`src/rtl/serial_adder_pkg.sv`:
```
// Shared definitions for the bit-serial adder: controller state encoding and
// the default operand width.
package serial_adder_pkg;

    localparam int DEFAULT_WIDTH = 8;

    typedef enum logic [1:0] {
        IDLE = 2'd0,
        RUN  = 2'd1,
        DONE = 2'd2
    } state_e;

endpackage

```
`src/rtl/serial_adder_full_adder.sv`:
```
// One-bit full adder built from a 3-to-8 minterm decoder; sum and carry are
// ORs over the minterms in which each output is true.
module full_adder (
    input  logic in1_i,
    input  logic in2_i,
    input  logic c_in_i,
    output logic sum_o,
    output logic c_out_o
);

    localparam logic [7:0] SUM_MINTERMS   = 8'b1001_0110;  // indices 1,2,4,7
    localparam logic [7:0] CARRY_MINTERMS = 8'b1110_1000;  // indices 3,5,6,7

    logic [2:0] index;
    logic [7:0] minterm;

    assign index   = {in1_i, in2_i, c_in_i};
    assign minterm = 8'(1) << index;

    assign sum_o   = |(minterm & SUM_MINTERMS);
    assign c_out_o = |(minterm & CARRY_MINTERMS);

endmodule

```
`src/rtl/serial_adder.sv`:
```
// Bit-serial adder: operands are shifted LSB-first through a single full-adder
// slice, one bit per clock, and the completed result is published in DONE.
module serial_adder
    import serial_adder_pkg::*;
#(
    parameter int WIDTH = DEFAULT_WIDTH
) (
    input  logic             clk,
    input  logic             rst,
    input  logic             start,
    input  logic [WIDTH-1:0] a,
    input  logic [WIDTH-1:0] b,
    input  logic             c_in,
    output logic             busy,
    output logic             done,
    output logic [WIDTH-1:0] sum,
    output logic             c_out
);

    localparam int CNT_W = (WIDTH > 1) ? $clog2(WIDTH) : 1;
    localparam logic [CNT_W-1:0] CNT_LAST = CNT_W'(WIDTH - 1);

    state_e           state_q;
    logic [WIDTH-1:0] a_q;
    logic [WIDTH-1:0] b_q;
    logic [WIDTH-1:0] res_q;
    logic [WIDTH-1:0] res_d;
    logic             carry_q;
    logic [CNT_W-1:0] cnt_q;
    logic [CNT_W-1:0] cnt_d;
    logic [WIDTH-1:0] sum_q;
    logic             c_out_q;

    logic             fa_sum;
    logic             fa_carry;
    logic             last_bit;

    full_adder u_full_adder (
        .in1_i   (a_q[0]),
        .in2_i   (b_q[0]),
        .c_in_i  (carry_q),
        .sum_o   (fa_sum),
        .c_out_o (fa_carry)
    );

    // Each new sum bit enters at the MSB, so after WIDTH shifts bit 0 sits at the LSB.
    assign res_d    = {fa_sum, res_q[WIDTH-1:1]};
    assign last_bit = (cnt_q == CNT_LAST);
    assign cnt_d    = last_bit ? '0 : cnt_q + CNT_W'(1);

    // NOTE: every register here uses <= so all of them update from the same
    // pre-edge values; blocking assignments would let the shift registers
    // see each other's new contents within one edge.
    always_ff @(posedge clk or posedge rst) begin
        if (rst) begin
            state_q <= IDLE;
            a_q     <= '0;
            b_q     <= '0;
            res_q   <= '0;
            carry_q <= 1'b0;
            cnt_q   <= '0;
            sum_q   <= '0;
            c_out_q <= 1'b0;
        end else begin
            case (state_q)
                IDLE, DONE: begin
                    if (start) begin
                        a_q     <= a;
                        b_q     <= b;
                        carry_q <= c_in;
                        res_q   <= '0;
                        cnt_q   <= '0;
                        state_q <= RUN;
                    end else begin
                        state_q <= IDLE;
                    end
                end
                RUN: begin
                    a_q     <= a_q >> 1;
                    b_q     <= b_q >> 1;
                    carry_q <= fa_carry;
                    res_q   <= res_d;
                    cnt_q   <= cnt_d;
                    if (last_bit) begin
                        sum_q   <= res_d;
                        c_out_q <= fa_carry;
                        state_q <= DONE;
                    end
                end
                default: state_q <= IDLE;
            endcase
        end
    end

    assign busy  = (state_q == RUN);
    assign done  = (state_q == DONE);
    assign sum   = sum_q;
    assign c_out = c_out_q;

endmodule

```
`config.mk`:
```
export PLATFORM = asap7
export DESIGN_NAME = serial_adder
export DESIGN_NICKNAME = d
export VERILOG_FILES = /design/src/rtl/serial_adder_pkg.sv /design/src/rtl/serial_adder_full_adder.sv /design/src/rtl/serial_adder.sv
export SDC_FILE = /design/constraint.sdc
export NUM_CORES = 1
export LEC_CHECK = 0
export BUFFER_PORTS_ARGS = -buffer_cell BUFx2_ASAP7_75t_R
export CORE_MARGIN = 2.5
export CORE_UTILIZATION = 57
export CORNER = BC
export DETAILED_ROUTE_END_ITERATION = 10
export GPL_TIMING_DRIVEN = 1
export PLACE_DENSITY = 0.93
export SLEW_MARGIN = 20
export SYNTH_ARGS = -nofsm -noshare
export SYNTH_HDL_FRONTEND = slang
export SYNTH_SLANG_ARGS = --single-unit
```
`constraint.sdc`:
```
# times in ps, capacitances in fF
create_clock -name clk -period 170 [get_ports clk]
set_input_delay 34 -clock clk [delete_from_list [all_inputs] [get_ports clk]]
set_output_delay 34 -clock clk [all_outputs]
set_load 5 [all_outputs]
```
Yosys cells after proc, flatten, opt, wreduce, memory -nomap -nowiden:

Cells that the tools add are included.

* add/subtract/negate cells: 1
* mux-type cells: 14
* eq/ne operators: 5
* reduce and logical (&&, ||, !) cells: 7
* shifts and indexed selects: 1

Operator list (number)
* one-hot mux 8 bit (2 select lines): 3
* two-way mux 8 bit: 3
* OR reduction 4 bit: 2
* << shifter 1 x 3 -> 8 bit (first input constant): 1
* two-way mux 3 bit: 2
* one-hot mux 3 bit (2 select lines): 1
* one-hot mux 2 bit (2 select lines): 1
* AND reduction 2 bit: 2
* adder 3 x 1 -> 3 bit (second input constant): 1
* equality test 3 bit (second input constant): 1
* equality test 2 x 1 -> 1 bit (second input constant): 1
* equality test 2 bit (second input constant): 1
* zero test 2 bit: 1
* two-way mux 1 bit: 2
* two-way mux 2 bit: 1
* != test 2 x 1 -> 1 bit (second input constant): 1
* != test 2 bit (second input constant): 1
* one-hot mux 1 bit (2 select lines): 1
* nonzero test 2 bit: 1
* OR reduction 2 bit: 1

* output and inout bits: 11
* bits in registers: 39
* logic and storage cells: 36

Longest topological paths before layout:

Gate-level depths: netlist of the first run.

* depth in word-level cells: 4
* mapped depth: 5
* gate-level depth less buffers: 4

By module:

From an unflattened synthesis of the first run, not the netlist that was laid out.

* cell total of the unflattened synthesis: 166
* area, all modules: 26.740 um^2

Modules (own cells, without submodules)
* serial_adder: area each 26.390 um^2, cells each 163, times used 1
* full_adder: area each 0.350 um^2, cells each 3, times used 1

Worst setup path after synthesis of the first run:

Ideal clock, no wire load.

* path type: register to output
* start point: register state_q[0]
* end point: output done
* data arrival time: 120.4 ps
* setup slack: 15.6 ps
* cell stages (with the launch flop): 4
* cell sequence: DFFASRHQNx1 > BUFx3 > BUFx2 > AND2x2

* longest elaborated chain between the ends: 1

RTL lines
* start: declaration: RTL line serial_adder.sv:23 `state_e state_q;`
* start signal: assignment: RTL line serial_adder.sv:56 `state_q <= IDLE;`
* start signal: assignment: RTL line serial_adder.sv:73 `state_q <= RUN;`
* start signal: assignment: RTL line serial_adder.sv:75 `state_q <= IDLE;`
* equality test 2 bit: RTL line serial_adder.sv:96 `assign done = (state_q == DONE);`
* end: declaration: RTL line serial_adder.sv:15 `output logic done,`

No other way between the ends.

Final worst setup path of the first run:

Ends and elaborated chain as after synthesis.

==> results of run 1 <==
==> how the worst min path moves through the flow <==
stage                         start                    to  slack (ps)
3_5_place_dp   res_q[1]$_DFFE_PP0P_  res_q[1]$_DFFE_PP0P_          39
4_1_cts                        b[7]    b_q[7]$_DFFE_PP0P_           9
5_1_grt                        a[7]    a_q[7]$_DFFE_PP0P_           8
6_report                       a[7]    a_q[7]$_DFFE_PP0P_          10
3_3_place_gp   res_q[1]$_DFFE_PP0P_  res_q[1]$_DFFE_PP0P_          38
2_1_floorplan  res_q[1]$_DFFE_PP0P_  res_q[1]$_DFFE_PP0P_          37
==> state kept, by name (all words and copies together) (netlist names) <==
signal and flops:
a_q 8, carry_q 1, sum 8, res_q 7, c_out 1, cnt_q 3, b_q 8, state_q 2
==> power by group through the flow <==
stage	combinational, mW	clock [mW]	sequential [mW]
after global routing	1.00	0.232	0.658
after CTS	0.912	0.224	0.650
after detailed placement	0.855	0	0.660
after floorplan	0.732	0	0.657
final	0.962	0.224	0.650
after global placement	0.840	0	0.657
==> through the flow <==
step / instances / utilization, %
after floorplan: 199 / -
after global placement: 278 / 72.60
after detailed placement: 278 / 72.60
after CTS: 291 / 76.43
after global routing: 295 / 77.60
final: 295 / 77.60
==> cell families after synthesis <==
group | after synthesis | share of synthesized area (%)
AND/OR/NAND/NOR | 32 | 11.50
buffers and inverters | 48 | 11.34
other | 1 | 0.1643
flip-flops | 38 | 54.11
AO/OA/AOI/OAI | 42 | 22.12
adder cells (fa/ha/maj) | 1 | 0.7667
==> per-layer routing <==
metal	vias to the layer above	GRT usage, %
M5	0	2.275
M6	0	0
M2	1071	8.604
M1	690	-
M7	-	0
M4	30	2.198
M3	150	9.336
==> layout make-up <==
type / count / share of cell area (%)
flip-flops and latches: 38 / 42.44
multi-input cells: 75 / 27.32
repair buffers: 54 / 13.83
inverters: 35 / 4.940
tie cells: 38 / 4.897
well taps: 48 / 4.124
clock buffers: 7 / 2.448
==> cells in the final DEF, fill, tap and decap left out, drive strengths merged <==
master | netlist | routed
OA211 | 1 | 1
AO221 | 15 | 15
FA | 1 | 1
AO31 | 2 | 2
OA31 | 2 | 2
AND2 | 2 | 2
NAND2 | 1 | 1
AND4 | 9 | 9
NOR2 | 1 | 1
OAI22 | 7 | 7
BUF | 13 | 61
AO32 | 2 | 2
TIEHI | 1 | 38
NOR3 | 1 | 1
DFFASRHQN | 38 | 38
INV | 35 | 35
AND3 | 16 | 16
AO21 | 3 | 3
OR3 | 2 | 2
AOI21 | 10 | 10
==> timing repair <==
action,CTS,global route
cloned,0,2
setup buffers,6,2
setup endpoints to repair,2,29
pin swaps,1,9
resized for setup,9,7
==> out/results.ini, run 1 <==
[logic_synthesis]
ys_types = 26
avgSynthCellArea_sq_um = 0.1643
synth_area_leaders = DFFASRHQNx1 54%, AO221x1 8.2%, AND3x1 5.3%
async_reset_ff_share_pct = 100.0
yosysSeqAreaShare_pct = 54.11
synth_cells = 162
yosysMostFrequentCell = DFFASRHQNx1
synth-seq-cells = 38
synthTopCellsByCount = 38 x DFFASRHQNx1, 32 x INVx1, 16 x AND3x1, 15 x AO221x1, 10 x AOI21x1
synth_warnings = 1
yosys.area.top_type = DFFASRHQNx1
synth_top_area_share_pct = 54.11
syn_area_sq_um = 26.62
synthFlopType = DFFASRHQNx1

[clock_tree]
cts_tree = built
cts_buffers = 5
root_buffer = BUFx2
htree_num_levels = 2
holdBufCountCts = 0
clockBufferDepth = 2
cts_sinks = 38
clock_latency_ps = 38
clk_pin_slew_ps = 23

[setup_path]
cp_top_family = flip-flops
startpoint_type = flip-flop
crit_fanout = 3
cp.arrival_ps = 145
crit_start = state_q[0]$_DFFE_PP0P_
max_stage_delay_ps = 59
critical_path.most_common_cell = BUFx6f
path_depth = 3
endpoint = done
end_kind = primary output
cp_cell_sequence = BUFx6f, AND2x4, BUFx6f
critPathBufInv = 2
r2r_start = state_q[0]$_DFFE_PP0P_
required_ps = 136
reg2reg_depth = 5
critPathKind = flip-flop to primary output
reg2reg_slack_ps = -0.9
cpMaxStageDelayCell = DFFASRHQNx1
r2r_end = b_q[0]$_DFFE_PP0P_

[power]
totalPowerFinal_mw = 1.836
irDropWorstVdd_v = 0.01064
power.leakage_nw = 14.48
powerDensity_nw_per_um2 = 54080
p_comb_share_pct = 52.4
internal-power_mw = 1.101
sw_frac_of_total_pct = 40.05
pwr-share-seq_pct = 35.4
pwr-share-clk_pct = 12.2
p_switching_mw = 0.7352

[finish]
final_nets = 268
diodes = 0
multi_input_area_sq_um = 9.273
postLayoutCellArea_sq_um = 33.94
n_fill_cell = 208
seq_area_sq_um = 14.41
drive_above_1_share_pct = 29.55
area_growth_pct = 27.49

[floorplan]
rows = 24
initial_core_util_pct = 60.87
pin_count = 31
die_area_sq_um = 140.0
core-area_sq_um = 43.74
die_y_um = 11.83
die_w_um = 11.83

[sta]
timing.final.crit_share_pct = 105.1
rsz0062_at_grt = yes
max_freq_ghz = 5.598
finalCriticalPeriod_ps = 178.6
maxSlewHeadroom_pct = 82.22
timing.hold.ws_ps = 9.574
fin_skew_ps = 3.219
final-setup-viol-count = 6
fin_ws_ps = -8.643
finalMaxSlewViolations = 0
report.final.hold_viol_count = 0
tns_ps = -16.62
tightest_slew_ps = 56.88

[drt]
routed-wl-m4_um = 74
via_per_inst = 6.580
highest_layer = M5
firstDrtPassIters = 3
wl_um = 556
dr_wl_m3_um = 276
drc = 0
wl_m2_um = 166
antenna_left = 0
vias = 1941
drt_iter0_drc = 33
detail_route.wl_per_cell_um = 1.885

[grt]
first_global_vias = 1805
overflow = 0
grt_max_degree = 22
grt_pass1_wl_um = 825
track_usage_pct = 4.586

[placed_design]
placed_area_sq_um = 31.76
post-place-ws_ps = 14.78
io_buffers = 30
gp_congestion = 0.4998
hpwl_um = 388.8

[run]
cap_violations = 0

[min_path]
min_path_cells = 2
worstHoldPathType = input port to flip-flop

[run_status]
outcome = finished, violations left
violations = setup timing

Note: power is estimated with default switching activity, not from simulation.
==> run 2: changes to the inputs <==
--- a/config.mk
+++ b/config.mk
@@ -6,12 +6,13 @@
 export NUM_CORES = 1
 export LEC_CHECK = 0
 export BUFFER_PORTS_ARGS = -buffer_cell BUFx2_ASAP7_75t_R
+export CAP_MARGIN = 20
 export CORE_MARGIN = 2.5
 export CORE_UTILIZATION = 57
 export CORNER = BC
 export DETAILED_ROUTE_END_ITERATION = 10
 export GPL_TIMING_DRIVEN = 1
-export PLACE_DENSITY = 0.93
+export PLACE_DENSITY = 0.83
 export SLEW_MARGIN = 20
 export SYNTH_ARGS = -nofsm -noshare
 export SYNTH_HDL_FRONTEND = slang
==> run 2 against run 1 <==
The flow still finishes with violations (setup timing). Clock-buffer cell count is 1 higher. Via count is 5.5% lower. Die area did not move. Flip-flop and latch count did not move. Final cell count is 1.7% lower. Combinational power down 4.3%. Maximum frequency increased by 2.3%. First-iteration DRC count rose by 130%. Cell area shrank 1.7%.
==> out/results.ini, run 2 (same netlist as run 1, synthesis figures left out) <==
[finish]
final_nets = 262  ; was 268
fin_util_pct = 76.27  ; was 77.60%
drive_above_1_share_pct = 28.51  ; was 29.55%
diodes = 0  ; unchanged
final_cell_mix = 38 x DFFASRHQNx1, 38 x TIEHIx1, 34 x BUFx2, 31 x INVx1, 16 x AND3x1  ; was 38 x DFFASRHQNx1, 38 x TIEHIx1, 33 x BUFx2, 31 x INVx1, 19 x BUFx3
final_cell_count_no_fill = 290  ; was 295
area_growth_pct = 25.30  ; was 27.49%

[setup_path]
cp.arrival_ps = 141  ; was 145 ps
end_kind = primary output  ; unchanged
startpoint_type = flip-flop  ; unchanged
required_ps = 136  ; about the same
reg2reg_depth = 6  ; was 5
crit_fanout = 2  ; was 3
endpoint = done  ; unchanged
crit_start = state_q[0]$_DFFE_PP0P_  ; unchanged
critPathKind = flip-flop to primary output  ; unchanged
r2r_end = cnt_q[2]$_DFFE_PP0P_  ; was b_q[0]$_DFFE_PP0P_
r2r_start = state_q[0]$_DFFE_PP0P_  ; unchanged
reg2reg_slack_ps = -0.8  ; was -0.9 ps

[run_status]
violations = setup timing  ; unchanged
outcome = finished, violations left  ; unchanged

[min_path]
worstHoldPathType = input port to flip-flop  ; unchanged

[floorplan]
die_area_sq_um = 140.0  ; unchanged
rows = 24  ; unchanged
initial_core_util_pct = 60.87  ; unchanged
die_w_um = 11.83  ; unchanged
die_y_um = 11.83  ; unchanged
core-area_sq_um = 43.74  ; unchanged
pin_count = 31  ; unchanged

[drt]
detail_route.wl_per_cell_um = 1.814  ; was 1.885 um
vias = 1835  ; was 1941
antenna_left = 0  ; unchanged
drt_iter0_drc = 77  ; was 33
wl_um = 526  ; was 556 um
firstDrtPassIters = 4  ; was 3
via_per_inst = 6.328  ; was 6.580
drc = 0  ; unchanged

[grt]
first_global_vias = 1814  ; was 1805
overflow = 0  ; unchanged
grt_max_degree = 39  ; was 22
grt_pass1_wl_um = 865  ; was 825 um
track_usage_pct = 4.762  ; was 4.586%

[power]
powerDensity_nw_per_um2 = 53680  ; was 54080 nW/um^2
p_switching_mw = 0.7245  ; was 0.7352 mW
irDropWorstVdd_v = 0.01280  ; was 0.01064 V
sw_frac_of_total_pct = 40.46  ; was 40.05%
power.leakage_nw = 13.90  ; was 14.48 nW
pwr-share-clk_pct = 12.4  ; was 12.2%
internal-power_mw = 1.066  ; was 1.101 mW
pwr-share-seq_pct = 36.2  ; was 35.4%
p_comb_share_pct = 51.5  ; was 52.4%

[sta]
timing.hold.ws_ps = 9.048  ; was 9.574 ps
tightest_slew_ps = 88.61  ; was 56.88 ps
fin_ws_ps = -4.575  ; was -8.643 ps
maxSlewHeadroom_pct = 72.31  ; was 82.22%
max_freq_ghz = 5.728  ; was 5.598 GHz
finalCriticalPeriod_ps = 174.6  ; was 178.6 ps
finalMaxSlewViolations = 0  ; unchanged
final-setup-viol-count = 6  ; unchanged
rsz0062_at_grt = yes  ; unchanged
tns_ps = -7.621  ; was -16.62 ps
fin_skew_ps = 3.763  ; was 3.219 ps
timing.final.crit_share_pct = 102.7  ; was 105.1%
report.final.hold_viol_count = 0  ; unchanged

[clock_tree]
clockBufferDepth = 2  ; unchanged
cts_buffers = 5  ; unchanged
root_buffer = BUFx2  ; unchanged
clock_latency_ps = 39  ; was 38 ps
htree_num_levels = 2  ; unchanged
cts_sinks = 38  ; unchanged
clk_pin_slew_ps = 25  ; was 23 ps
cts_tree = built  ; unchanged
holdBufCountCts = 0  ; unchanged

[placed_design]
gp_congestion = 0.5042  ; was 0.4998
post-place-ws_ps = 12.54  ; was 14.78 ps
hpwl_um = 393.9  ; was 388.8 um
io_buffers = 30  ; unchanged
dp.cells = 276  ; was 278

[run]
cap_violations = 0  ; unchanged

## run 2: changes by cell type in the layout (fill, tap and decap cells not counted)
cell    previous run  this run
BUFx3             19        15
BUFx8              0         1
BUFx4f             1         0
AO21x2             0         1
AO21x1             3         2
BUFx6f             6         5
BUFx12             2         1
BUFx2             33        34
## run 2: per-stage QoR
stage                     cell area [sq um]  total power, mW
after floorplan                       28.24            1.390
after global placement                31.64            1.494
after detailed placement              31.64            1.515
after CTS                             33.36            1.790
after global routing                  33.36            1.852
final                                 33.36            1.791
## run 2: cell type report
type,instances,area (sq um)
sequential,38,14.41
tie,38,1.662
clock buffer,8,0.8456
tap,48,1.400
inverter,35,1.677
timing repair buffer,48,4.082
fill,210,10.38
multi-input combinational,75,9.287
## run 2: layer usage
layer  vias up  track usage [%]  wire (um)
M1         680                -          -
M2        1025            9.128        168
M3         111            9.906        271
M4          19            2.951         66
M5           0            1.182         20
M6           0                0          0
M7           -                0          0
## run 2: power groups by stage
stage                     Combinational [mW]  Sequential (mW)  Clock (mW)
after global placement                 0.836            0.658           0
after detailed placement               0.853            0.662           0
after CTS                              0.920            0.648       0.221
after floorplan                        0.732            0.657           0
after global routing                   0.963            0.657       0.231
final                                  0.921            0.648       0.221
## run 2: timing repair
action                                  CTS  global route
gates resized for setup                  12             0
setup buffers                             6             0
endpoints found under the setup margin    2            21
pin swaps                                 2             7
## run 2: worst min path at each step
stage                              start                   end  slack, ps  cells after the start
floorplan           res_q[1]$_DFFE_PP0P_  res_q[1]$_DFFE_PP0P_         37                      1
global placement    res_q[1]$_DFFE_PP0P_  res_q[1]$_DFFE_PP0P_         39                      1
detailed placement  res_q[1]$_DFFE_PP0P_  res_q[1]$_DFFE_PP0P_         39                      1
CTS                                 a[7]    a_q[7]$_DFFE_PP0P_          9                      2
global route                        b[7]    b_q[7]$_DFFE_PP0P_          7                      2
finish                              b[7]    b_q[7]$_DFFE_PP0P_          9                      2
## run 2: worst max-delay path, cell delays in order (launching register included)
cell and delay, ps:
DFFASRHQNx1 54, BUFx3 20, AND2x4 13, BUFx6f 13
